### src/rtl/jpeg_byte_stuffer.sv
// JPEG entropy-stream tail: packs MSB-first variable-length codes into bytes,
// stuffs 0x00 after every data 0xFF, and closes each frame with 1-padding plus EOI (FF D9).
module jpeg_byte_stuffer #(
  parameter int unsigned CODE_W = 64,
  parameter int unsigned ACC_W  = 128,
  parameter int unsigned SIZE_W = $clog2(CODE_W + 1)
) (
  input  logic              clk,
  input  logic              rst,
  input  logic              in_valid,
  output logic              in_ready,
  input  logic [CODE_W-1:0] in_code,
  input  logic [SIZE_W-1:0] in_size,
  input  logic              in_last,
  output logic              out_valid,
  input  logic              out_ready,
  output logic [7:0]        out_byte,
  output logic              out_last
);

  localparam int unsigned FILL_W = $clog2(ACC_W + 1);
  localparam logic [FILL_W-1:0] FILL_LIM = FILL_W'(ACC_W - CODE_W);
  localparam logic [FILL_W-1:0] BYTE_BITS = FILL_W'(8);

  typedef enum logic [1:0] {
    S_RUN,
    S_FLUSH,
    S_EOI0,
    S_EOI1
  } state_t;

  state_t              state_q, state_d;
  logic [FILL_W-1:0]   fill_q, fill_d;
  logic [ACC_W-1:0]    acc_q, acc_d;
  logic                stuff_q, stuff_d;
  logic                out_valid_q, out_valid_d;
  logic [7:0]          out_byte_q, out_byte_d;
  logic                out_last_q, out_last_d;

  logic                pop;
  logic                free;
  logic                accept;
  logic                ld;
  logic [7:0]          ld_byte;
  logic                ld_last;
  logic [ACC_W-1:0]    acc_post;
  logic [FILL_W-1:0]   fill_post;
  logic [CODE_W-1:0]   code_ones;
  logic [CODE_W-1:0]   code_m;
  logic [ACC_W-1:0]    code_wide;
  logic [7:0]          top_byte;

  assign in_ready  = (state_q == S_RUN) && (fill_q <= FILL_LIM) && !rst;
  assign out_valid = out_valid_q;
  assign out_byte  = out_byte_q;
  assign out_last  = out_last_q;

  assign pop      = out_valid_q && out_ready;
  assign free     = !out_valid_q || out_ready;
  assign accept   = in_valid && in_ready;
  assign top_byte = acc_q[ACC_W-1 -: 8];

  // Keep only the top in_size code bits so the accumulator below fill stays zero.
  assign code_ones = '1;
  assign code_m    = in_code & ~(code_ones >> in_size);
  assign code_wide = {code_m, {(ACC_W - CODE_W){1'b0}}};

  always_comb begin
    state_d     = state_q;
    stuff_d     = stuff_q;
    out_valid_d = out_valid_q;
    out_byte_d  = out_byte_q;
    out_last_d  = out_last_q;
    acc_post    = acc_q;
    fill_post   = fill_q;
    ld          = 1'b0;
    ld_byte     = '0;
    ld_last     = 1'b0;

    if (pop) begin
      out_valid_d = 1'b0;
    end

    case (state_q)
      S_RUN, S_FLUSH: begin
        if (free) begin
          if (stuff_q) begin
            ld      = 1'b1;
            ld_byte = 8'h00;
            stuff_d = 1'b0;
          end else if (fill_q >= BYTE_BITS) begin
            ld        = 1'b1;
            ld_byte   = top_byte;
            acc_post  = acc_q << 8;
            fill_post = fill_q - BYTE_BITS;
            stuff_d   = (top_byte == 8'hFF);
          end else if (state_q == S_FLUSH && fill_q != '0) begin
            ld        = 1'b1;
            ld_byte   = top_byte | (8'hFF >> fill_q[2:0]);
            acc_post  = '0;
            fill_post = '0;
            stuff_d   = ((top_byte | (8'hFF >> fill_q[2:0])) == 8'hFF);
          end else if (state_q == S_FLUSH) begin
            state_d = S_EOI0;
          end
        end
      end
      S_EOI0: begin
        if (free) begin
          ld      = 1'b1;
          ld_byte = 8'hFF;
          state_d = S_EOI1;
        end
      end
      S_EOI1: begin
        // D9 is already in the output register: leave only once it is taken.
        if (out_valid_q && out_last_q) begin
          if (out_ready) begin
            state_d   = S_RUN;
            fill_post = '0;
          end
        end else if (free) begin
          ld      = 1'b1;
          ld_byte = 8'hD9;
          ld_last = 1'b1;
        end
      end
      default: state_d = S_RUN;
    endcase

    if (ld) begin
      out_valid_d = 1'b1;
      out_byte_d  = ld_byte;
      out_last_d  = ld_last;
    end

    if (accept) begin
      acc_d  = acc_post | (code_wide >> fill_post);
      fill_d = fill_post + FILL_W'(in_size);
      if (in_last) begin
        state_d = S_FLUSH;
      end
    end else begin
      acc_d  = acc_post;
      fill_d = fill_post;
    end
  end

  always_ff @(posedge clk) begin
    if (rst) begin
      state_q     <= S_RUN;
      fill_q      <= '0;
      acc_q       <= '0;
      stuff_q     <= 1'b0;
      out_valid_q <= 1'b0;
      out_byte_q  <= '0;
      out_last_q  <= 1'b0;
    end else begin
      state_q     <= state_d;
      fill_q      <= fill_d;
      acc_q       <= acc_d;
      stuff_q     <= stuff_d;
      out_valid_q <= out_valid_d;
      out_byte_q  <= out_byte_d;
      out_last_q  <= out_last_d;
    end
  end

endmodule
### config.mk
export PLATFORM = asap7
export DESIGN_NAME = jpeg_byte_stuffer
export DESIGN_NICKNAME = d
export VERILOG_FILES = /design/src/rtl/jpeg_byte_stuffer.sv
export SDC_FILE = /design/constraint.sdc
export NUM_CORES = 1
export LEC_CHECK = 0
export ABC_AREA = 0
export BUFFER_PORTS_ARGS = -buffer_cell BUFx2_ASAP7_75t_R
export CORE_MARGIN = 2
export CORE_UTILIZATION = 54
export CORNER = TC
export CTS_CLUSTER_SIZE = 24
export DETAILED_ROUTE_END_ITERATION = 8
export GPL_TIMING_DRIVEN = 0
export PLACE_DENSITY = 0.73
export SETUP_SLACK_MARGIN = 20.0
export SKIP_CTS_REPAIR_TIMING = 1
export SLEW_MARGIN = 20
export SYNTH_ARGS = -nofsm -noshare
export SYNTH_HDL_FRONTEND = slang
export SYNTH_SLANG_ARGS = --single-unit
export TNS_END_PERCENT = 30
### constraint.sdc
# times in ps, capacitances in fF
create_clock -name clk -period 555 [get_ports clk]
set_input_delay 27.75 -clock clk [delete_from_list [all_inputs] [get_ports clk]]
set_output_delay 27.75 -clock clk [all_outputs]
set_load 5 [all_outputs]
==> qor.csv, run 1 <==
metric,value,unit
"number of standard cells in the layout, taps in and fillers out",2149,
flip-flop cell with the highest count after synthesis,DFFHQNx1_ASAP7_75t_R,
largest net degree at the start of global routing,17,
# rows,76,
relative slew slack,0.6320,
number of sinks on the clock net,149,
worst hold slack,3.976,ps
cell types occupying the most area after synthesis,"DFFHQNx1_ASAP7_75t_R 18%, OA21x2_ASAP7_75t_R 6.9%, OAI22x1_ASAP7_75t_R 6.7%, BUFx2_ASAP7_75t_R 5.8%, OA211x2_ASAP7_75t_R 4.6%",
# H-tree levels,4,
Post-Synthesis Cell Area,235.7,µm²
number of port buffers,84,
Avg Vias per Cell,11.33,
critical path capture point type,flop,
sequential fraction of the synthesis area,0.1844,
"Clk Latency, worst-skew pair",93,ps
Max Transition Viols Final,0,
final critical path time including I/O delays and setup,529.6,ps
async set-reset flop share out of synthesis,0,
total via count after detailed routing,24350,
share of the core filled with cells in the final layout,0.6011,
Crit Path Category,flop to flop,
share of post-route cells with drive strength above 1,0.4452,
Final Skew,7.878,ps
GPL Wtd Cong,0.7574,
CP arrival,606,ps
required time of the worst setup path,631,ps
most frequent cell on the critical path,MAJx2_ASAP7_75t_R,
share of the synthesized area in the top cell type,0.1844,
max_cap viols,0,
delay of the slowest cell on the worst path,68,ps
DRC errors left,0,
"CTS clk-pin slew, worst paths",17,ps
Total Routing Usage GR,0.1788,
placed wire-length estimate after detailed placement,7856,µm
CTS tree,built,
vias in the first global route,19510,
total congestion overflow after global routing,0,
final setup fails,0,
DRT antenna net count,0,
DR WL/cell,4.526,µm
post-detailed-routing wire length,9727,µm
"Max FO, Critical Path",10,
run status,"finished, final reports clean",
total power density per cell area,17120,mW/mm²
effective utilization at floorplan,0.5524,
Core Box Area,426.6,µm²
number of top-level pins,87,
DIE AREA,619.5,µm²
Die Y,24.89,µm
post-synthesis sequential element count,149,
slew of the pin with the lowest slew margin,117.8,ps
filler cell count,2315,
"Period Utilization, post-route",0.9542,
initial detailed-routing violation count,976,
layout overhead on the synthesized area,8.816,%
number of nets in the synthesized netlist,1934,
placed cell count,2090,
Static Leakage,227.2,nW
number of failing hold endpoints at the final stage,0,
Gate Count Post-Synth,1854,
timing-limited maximum frequency,1888,MHz
"IR drop worst, VDD",7311,µV
classification of the worst-slack hold path,input port to flop,
critical path cell sequence,"AND4x2, AND4x1, AO21x1, BUFx6f, AO21x1, BUFx3, BUFx2, MAJx2, MAJx2, MAJx2, AOI21x1, FAx1, NAND2x1, OA211x2",
count of distinct cell types in the synthesized netlist,48,
warning count from the yosys run,1,
buffer cell driving the clock tree root,BUFx4_ASAP7_75t_R,
ANT cells,0,
kind of launch point of the worst setup path,flop,
NumNets Final,2064,
global-route wire length before repair,13260,µm
cell type contributing the most total cell area after synthesis,DFFHQNx1_ASAP7_75t_R,
clock buffer count from CTS,17,
critical path's slowest cell,DFFHQNx1_ASAP7_75t_R,
Die Width,24.89,µm
1st-pass router iterations,5,
RSZ-0062 raised after global routing,false,
Avg Inst Size Synth,0.1271,µm²
clk buf depth,2,
final timing paths:
| check | from | end | slack, ps | cells past startpoint |
|---|---|---|---|---|
| setup / recovery | fill_q[4] | fill_q[6] | 25 | 14 |
| setup reg to reg | fill_q[4] | fill_q[6] | 25 | 14 |
| hold / removal | in_size[2] | fill_q[2] | 4 | 5 |
| hold reg to reg | acc_q[82] | acc_q[90] | 61 | 2 |
metrics by stage:
step | setup WS (ps) | total power, mW | cell area [µm²] | TNS, ps
3_3_place_gp | -24.50 | 3.810 | 246.3 | -34.38
6_report | 25.42 | 4.390 | 256.4 | 0
5_1_grt | 17.76 | 4.414 | 256.4 | 0
4_1_cts | -23.64 | 4.195 | 252.9 | -42.08
2_1_floorplan | 24.42 | 3.182 | 235.7 | 0
3_5_place_dp | -25.70 | 3.828 | 246.3 | -38.03
metal layers:
metal	vias to the layer above	global-route usage	wire length [µm]
M1	7713	-	-
M2	12580	0.3659	2635
M3	3376	0.3499	4405
M4	636	0.07596	1887
M5	36	0.08084	746
M6	10	0.001864	26
M7	-	0.004345	26
registers in the layout, summed over array words and instances (netlist names):
name       flops
fill_q         8
out_valid      1
stuff_q        1
state_q        2
out_last       1
out_byte       8
acc_q        128
cell usage in the layout (no fill, tap or decap), types with 52 or more instances in the layout:
cell	instances
OAI22x1_ASAP7_75t_R	109
BUFx2_ASAP7_75t_R	272
DFFHQNx1_ASAP7_75t_R	148
AO21x1_ASAP7_75t_R	120
OA21x2_ASAP7_75t_R	159
NAND2x1_ASAP7_75t_R	92
AO221x1_ASAP7_75t_R	69
OAI21x1_ASAP7_75t_R	52
AOI22x1_ASAP7_75t_R	63
OA211x2_ASAP7_75t_R	92
AO32x1_ASAP7_75t_R	89
AND3x1_ASAP7_75t_R	64
AND2x2_ASAP7_75t_R	88
where the power goes:
group	switching (mW)	internal, mW
registers	0.101	0.542
clock network	0.136	0.239
logic	2.09	1.28
cell usage after synthesis, types with 48 or more instances:
cell type	number
AND2x2_ASAP7_75t_R	88
AND3x1_ASAP7_75t_R	64
AO21x1_ASAP7_75t_R	120
AO221x1_ASAP7_75t_R	69
AO32x1_ASAP7_75t_R	89
AOI22x1_ASAP7_75t_R	63
BUFx2_ASAP7_75t_R	186
DFFHQNx1_ASAP7_75t_R	149
INVx1_ASAP7_75t_R	49
NAND2x1_ASAP7_75t_R	93
NOR2x1_ASAP7_75t_R	48
OA211x2_ASAP7_75t_R	92
OA21x2_ASAP7_75t_R	159
OAI21x1_ASAP7_75t_R	52
OAI22x1_ASAP7_75t_R	109
logic make-up after synthesis:
kind of cell,after synthesis,synth area share
AOI/OAI and AO/OA,1015,0.5688
and+or+nand+nor,410,0.1580
buffers and inverters,269,0.08099
DFF,149,0.1844
adders and majority gates,7,0.005135
xor gates and xnor gates,4,0.002722
worst max-delay path: cells and delay by family (launching register included):
kind / cells / cell delay (ps)
adders and majority gates: 4 / 145
DFF: 1 / 68
AOI/OAI and AO/OA: 4 / 94
buffers and inverters: 3 / 98
and+or+nand+nor: 3 / 102
cell type report:
cell class / count / area, µm² / share of cell area
plain buffers: 217 / 17.79 / 0.06937
clock buffers: 28 / 6.211 / 0.02422
clock inverters: 4 / 0.4082 / 0.001592
inverters: 52 / 2.362 / 0.009211
multi-input cells: 1436 / 173.4 / 0.6761
flip-flops and latches: 149 / 43.46 / 0.1695
well taps: 152 / 4.432 / 0.01728
repair buffers: 111 / 8.384 / 0.03269
Note: power is estimated with default switching activity, not from simulation.
==> run 2, diff against run 1 <==
--- a/config.mk
+++ b/config.mk
@@ -10,10 +10,9 @@
 export CORE_MARGIN = 2
 export CORE_UTILIZATION = 54
 export CORNER = TC
-export CTS_CLUSTER_SIZE = 24
 export DETAILED_ROUTE_END_ITERATION = 8
 export GPL_TIMING_DRIVEN = 0
-export PLACE_DENSITY = 0.73
+export PLACE_DENSITY = 0.87
 export SETUP_SLACK_MARGIN = 20.0
 export SKIP_CTS_REPAIR_TIMING = 1
 export SLEW_MARGIN = 20
==> run 2 against run 1 <==
Compared with the run above:
- global-route usage is 0.77 points lower
- critical path depth is the same
- sequential power about the same
==> qor.csv, run 2 (synthesized netlist as in run 1, its figures left out) <==
metric,value,unit,change
total via count after detailed routing,24880,,+2.2%
Avg Vias per Cell,11.63,,+2.6%
DRC errors left,0,,unchanged
Die Y,24.89,µm,unchanged
Die Width,24.89,µm,unchanged
"number of standard cells in the layout, taps in and fillers out",2140,,-0.42%
vias in the first global route,20220,,+3.7%
Core Box Area,426.6,µm²,unchanged
GPL Wtd Cong,0.7590,,+0.21%
max_cap viols,0,,unchanged
most frequent standard cell in the layout excluding fill and tap cells,BUFx2_ASAP7_75t_R,,
kind of launch point of the worst setup path,flop,,
placed cell count,2090,,unchanged
buffer cell driving the clock tree root,BUFx4_ASAP7_75t_R,,
Hold Path Origin,rst,,
# H-tree levels,4,,unchanged
Design Power,4.343,mW,-1.1%
CTS tree,built,,
first element of the critical path,state_q[1],,
area after detailed placement,246.3,µm²,unchanged
number of port buffers,84,,unchanged
max reg flops,128,,unchanged
Fin Setup TNS,0,ps,unchanged
final setup fails,0,,unchanged
ANT cells,0,,unchanged
global-route wire length before repair,12920,µm,-2.5%
# rows,76,,unchanged
share of post-route cells with drive strength above 1,0.4427,,-0.002512
post-detailed-routing wire length,9383,µm,-3.5%
clock buffer count from CTS,17,,unchanged
"IR drop worst, VDD",7412,µV,+1.4%
effective utilization at floorplan,0.5524,,unchanged
Finished Cell Area,254.8,µm²,-0.63%
CP arrival,605,ps,about the same
"Period Utilization, post-route",0.9557,,+0.001480
run status,"finished, final reports clean",,
relative slew slack,0.6339,,+0.001960
layout overhead on the synthesized area,8.130,%,
"Clk Latency, worst-skew pair",95,ps,about the same
final critical path time including I/O delays and setup,530.4,ps,+0.8215 ps
1st-pass router iterations,5,,unchanged
Crit Path Category,flop to flop,,
placed wire-length estimate after detailed placement,7496,µm,-4.6%
Static Leakage,224.8,nW,-1.1%
critical path's slowest cell,FAx1_ASAP7_75t_R,,
timing-limited maximum frequency,1885,MHz,-0.16%
DIE AREA,619.5,µm²,unchanged
Total Routing Usage GR,0.1710,,-0.007729
worst hold slack,2.541,ps,-1.435 ps
initial detailed-routing violation count,1010,,+3.5%
DRT antenna net count,0,,unchanged
total power density per cell area,17040,mW/mm²,-0.45%
"CTS clk-pin slew, worst paths",17,ps,about the same
Max Transition Viols Final,0,,unchanged
RSZ-0062 raised after global routing,false,,
largest net degree at the start of global routing,17,,unchanged
required time of the worst setup path,630,ps,about the same
critical path capture point type,flop,,
worst flop-to-flop path startpoint,state_q[1],,
top register by number of flip-flops,acc_q,,
DR WL/cell,4.385,µm,-3.1%
critical path cell sequence,"BUFx6f, INVx1, BUFx6f, OA31x2, BUFx6f, AOI211x1, OR2x2, BUFx2, INVx1, BUFx2, BUFx2, FAx1, NAND2x1, OA211x2",,
NumNets Final,2057,,-0.34%
total congestion overflow after global routing,0,,unchanged
number of failing hold endpoints at the final stage,0,,unchanged
Final Skew,7.609,ps,-0.2690 ps
"Max FO, Critical Path",10,,unchanged
delay of the slowest cell on the worst path,61,ps,-7 ps
number of top-level pins,87,,unchanged
classification of the worst-slack hold path,input port to flop,,
highest-count cells in the layout ignoring fill and taps,"270 x BUFx2_ASAP7_75t_R, 159 x OA21x2_ASAP7_75t_R, 147 x DFFHQNx1_ASAP7_75t_R, 120 x AO21x1_ASAP7_75t_R, 109 x OAI22x1_ASAP7_75t_R",,
number of sinks on the clock net,149,,unchanged
clk buf depth,2,,unchanged
slew of the pin with the lowest slew margin,117.1,ps,-0.6274 ps
## run 2: metrics by stage
step / setup WS [ps] / utilization
after floorplan: 24.42 / -
after global placement: -22.17 / 0.5772
after detailed placement: -26.35 / 0.5772
after CTS: -25.24 / 0.5909
after global routing: 15.99 / 0.5973
final: 24.60 / 0.5973
## run 2: where the power goes
group	switching [mW]	internal, mW	total (mW)
logic	2.09	1.27	3.36
clock network	0.129	0.212	0.341
registers	0.103	0.542	0.645
## run 2: final timing paths
check | to | slack [ps] | cells after the start
worst max-delay path | fill_q[6] | 25 | 14
worst min-delay path | out_byte[1] | 3 | 5
worst min register to register | acc_q[90] | 67 | 2
worst max register to register | fill_q[6] | 25 | 14
## run 2: per-layer routing
| metal | GRT usage | up-vias | wire, µm | share of wire |
|---|---|---|---|---|
| M4 | 0.1048 | 881 | 2215 | 0.24 |
| M7 | 0.008691 | - | 51 | 0.0054 |
| M3 | 0.3238 | 3977 | 4030 | 0.43 |
| M6 | 0.004414 | 20 | 83 | 0.0088 |
| M5 | 0.06773 | 95 | 734 | 0.078 |
| M2 | 0.3383 | 12210 | 2267 | 0.24 |
| M1 | - | 7697 | - | - |
## run 2: cell type report
cell class | count | area, µm²
well taps | 152 | 4.432
multi-input cells | 1436 | 173.2
inverters | 52 | 2.362
flip-flops and latches | 149 | 43.48
plain buffers | 217 | 17.76
fillers | 2030 | 171.8
clock buffers | 28 | 5.642
clock inverters | 2 | 0.2041
repair buffers | 104 | 7.786
## run 2: critical path, delay by kind of cell (launching register included)
family / cells / cell delay (ps)
flip-flops: 1 / 53
buffers and inverters: 8 / 256
AND/OR/NAND/NOR: 2 / 47
adder cells (fa/ha/maj): 1 / 61
AO/OA/AOI/OAI: 3 / 82
==> run 3, diff against run 2 <==
--- a/config.mk
+++ b/config.mk
@@ -7,9 +7,11 @@
 export LEC_CHECK = 0
 export ABC_AREA = 0
 export BUFFER_PORTS_ARGS = -buffer_cell BUFx2_ASAP7_75t_R
+export CORE_ASPECT_RATIO = 1.1
 export CORE_MARGIN = 2
 export CORE_UTILIZATION = 54
 export CORNER = TC
+export CTS_BUF_LIST = BUFx16f_ASAP7_75t_R
 export DETAILED_ROUTE_END_ITERATION = 8
 export GPL_TIMING_DRIVEN = 0
 export PLACE_DENSITY = 0.87
==> run 3 against run 2 <==
Compared with the run above:
- the flow now finishes with violations (hold timing)
- critical path depth unchanged
- worst hold slack lost 2.7 ps
- setup slack got worse by 5.9 ps
- count of clock-buffer cells in the layout down 9
- utilization is essentially flat
- clock power up 13%
- highest routed layer unchanged
- largest cell class unchanged
- first-iteration DRC count increased by 0.50%
- clock skew increased by 5.1 ps
- fmax fell by 1.1%
- wire length fell by 1.0%
- non-clock buffer count is 5 lower
==> qor.csv, run 3 (synthesized netlist as in run 1, its figures left out) <==
metric,value,unit,change
DR WL/cell,4.330,µm,-1.3%
RSZ-0062 raised after global routing,false,,
Switch Pwr,2.312,mW,-0.26%
Static Leakage,225.6,nW,+0.34%
combinational power share,0.764,,-0.009
classification of the worst-slack hold path,input port to flop,,
cell depth of the worst flop-to-flop path,14,,unchanged
total power density per cell area,17080,mW/mm²,+0.24%
effective utilization at floorplan,0.5505,,-0.001881
clk buf depth,2,,unchanged
"CTS clk-pin slew, worst paths",12,ps,-5 ps
share of post-route cells with drive strength above 1,0.4418,,-0.0008423
clock buffer count from CTS,17,,unchanged
number of top-level pins,87,,unchanged
area after detailed placement,246.5,µm²,about the same
1st-pass router iterations,6,,+1
cell family contributing the most delay on the critical path,buffers and inverters,,
GPL Wtd Cong,0.7854,,+3.5%
DRC errors left,0,,unchanged
kind of launch point of the worst setup path,flop,,
top register by number of flip-flops,acc_q,,
CP arrival,588,ps,-17 ps
"Clk Latency, worst-skew pair",69,ps,-25 ps
Die Width,23.92,µm,-3.9%
largest net degree at the start of global routing,17,,unchanged
Die Y,25.91,µm,+4.1%
layout overhead on the synthesized area,8.488,%,
Crit Path Category,flop to flop,,
DIE AREA,619.7,µm²,about the same
initial detailed-routing violation count,1015,,+0.50%
critical path cell sequence,"BUFx6f, INVx1, BUFx6f, OA31x2, BUFx4f, AOI211x1, OR2x2, BUFx2, INVx1, BUFx2, BUFx2, FAx1, NAND2x1, OA211x2",,
number of sinks on the clock net,149,,unchanged
run status,"complete, but fails checks",,
P_int,2.055,mW,+1.5%
failing checks,hold timing,,
final setup fails,0,,unchanged
most frequent standard cell in the layout excluding fill and tap cells,BUFx2_ASAP7_75t_R,,
total via count after detailed routing,24710,,-0.69%
sequential power share,0.148,,about the same
DRT antenna net count,0,,unchanged
Final Skew,12.75,ps,+5.142 ps
"IR drop worst, VDD",7862,µV,+6.1%
Fin Setup TNS,0,ps,unchanged
Design Power,4.368,mW,+0.58%
first element of the critical path,state_q[1],,
endpoint of the most critical register-to-register path,fill_q[6],,
Avg Vias per Cell,11.52,,-0.92%
worst flop-to-flop path startpoint,state_q[1],,
total congestion overflow after global routing,0,,unchanged
Core Box Area,428.1,µm²,+0.34%
switching power share of the total,0.5294,,-0.004447
placed wire-length estimate after detailed placement,7486,µm,-0.13%
delay of the slowest cell on the worst path,62,ps,about the same
share of the core filled with cells in the final layout,0.5972,,about the same
post-detailed-routing wire length,9287,µm,-1.0%
Clock power frac,0.088,,+0.009
highest-count cells in the layout ignoring fill and taps,"263 x BUFx2_ASAP7_75t_R, 159 x OA21x2_ASAP7_75t_R, 145 x DFFHQNx1_ASAP7_75t_R, 120 x AO21x1_ASAP7_75t_R, 109 x OAI22x1_ASAP7_75t_R",,
Max Transition Viols Final,0,,unchanged
timing-limited maximum frequency,1864,MHz,-1.1%
critical path's slowest cell,FAx1_ASAP7_75t_R,,
Total Routing Usage GR,0.1702,,-0.0008279
relative slew slack,0.6327,,-0.001237
critical path capture point type,flop,,
"Max FO, Critical Path",10,,unchanged
Hold Path Origin,in_last,,
# H-tree levels,4,,unchanged
global-route wire length before repair,12890,µm,-0.22%
"Period Utilization, post-route",0.9664,,+0.01071
sum of buffers and inverters on the critical path,8,,unchanged
CTS tree,built,,
NumNets Final,2052,,-0.24%
number of cells on the worst hold path,3,,-2
"number of standard cells in the layout, taps in and fillers out",2145,,+0.23%
max_cap viols,0,,unchanged
placed cell count,2098,,+0.38%
slew of the pin with the lowest slew margin,117.5,ps,+0.3960 ps
vias in the first global route,20450,,+1.1%
Finished Cell Area,255.7,µm²,+0.33%
required time of the worst setup path,607,ps,-23 ps
most frequent cell on the critical path,BUFx2_ASAP7_75t_R,,
setup slack on the worst flop-to-flop path,19,ps,-6 ps
ANT cells,0,,unchanged
# rows,80,,+5.3%
max reg flops,128,,unchanged
number of port buffers,84,,unchanged
capture endpoint of the worst hold path,state_q[0],,
worst hold slack,-0.1824,ps,-2.723 ps
number of failing hold endpoints at the final stage,1,,+1
final critical path time including I/O delays and setup,536.3,ps,+5.946 ps
buffer cell driving the clock tree root,BUFx16f_ASAP7_75t_R,,
==> run 3: changes by cell type in the layout (fill, tap and decap cells not counted), moves of 3 or more <==
cell                 delta
BUFx10_ASAP7_75t_R     -21
BUFx16f_ASAP7_75t_R    +19
BUFx2_ASAP7_75t_R       -7
INVx1_ASAP7_75t_R       +3
INVx2_ASAP7_75t_R       +9
==> run 3: power groups by stage <==
| stage | Clock (mW) | Sequential [mW] | Combinational [mW] |
|---|---|---|---|
| CTS | 0.382 | 0.645 | 3.14 |
| floorplan | 0 | 0.634 | 2.55 |
| detailed placement | 0 | 0.652 | 3.14 |
| finish | 0.386 | 0.647 | 3.34 |
| global placement | 0 | 0.652 | 3.10 |
| global route | 0.393 | 0.650 | 3.32 |
==> run 3: cell type report <==
class                           instances  area [µm²]
Inverter                               52       2.362
Multi-Input combinational cell       1436       173.3
Tap cell                              160       4.666
Clock buffer                           19       6.094
Sequential cell                       149       43.51
Clock inverter                         13      0.7582
Timing Repair Buffer                   99       7.421
Fill cell                            2004       172.4
Buffer                                217       17.53
==> run 3: metal layers <==
layer  vias to the layer above  wire (µm)  track usage
M1                        7689          -            -
M2                       12150       2143       0.3354
M3                        3911       4056       0.3242
M4                         855       2155      0.09037
M5                          73        824      0.08002
M6                          26         49     0.002373
M7                           -         57      0.01051
==> run 3: how the worst max path moves through the flow <==
stage	to	slack [ps]	depth (start not counted)
floorplan	fill_q[6]	24	17
global placement	fill_q[6]	-22	14
detailed placement	fill_q[6]	-25	14
CTS	fill_q[6]	-24	14
global route	fill_q[6]	14	16
finish	fill_q[6]	19	14
==> run 3: worst reg2reg max path, stage delays in order (launching register included) <==
cell and delay, ps:
DFFHQNx1_ASAP7_75t_R 53, BUFx6f_ASAP7_75t_R 24, INVx1_ASAP7_75t_R 14, BUFx6f_ASAP7_75t_R 23, OA31x2_ASAP7_75t_R 37, BUFx4f_ASAP7_75t_R 31, AOI211x1_ASAP7_75t_R 20, OR2x2_ASAP7_75t_R 31
BUFx2_ASAP7_75t_R 30, INVx1_ASAP7_75t_R 36, BUFx2_ASAP7_75t_R 50, BUFx2_ASAP7_75t_R 53, FAx1_ASAP7_75t_R 71, NAND2x1_ASAP7_75t_R 17, OA211x2_ASAP7_75t_R 30
==> run 3: stage by stage <==
| stage | worst slack (ps) | hold slack, ps |
|---|---|---|
| 2_1_floorplan | 24.42 | 38.17 |
| 6_report | 18.66 | -0.1824 |
| 5_1_grt | 14.44 | 0.8830 |
| 3_3_place_gp | -22.04 | 62.82 |
| 4_1_cts | -24.15 | -0.8300 |
| 3_5_place_dp | -24.92 | 63.03 |
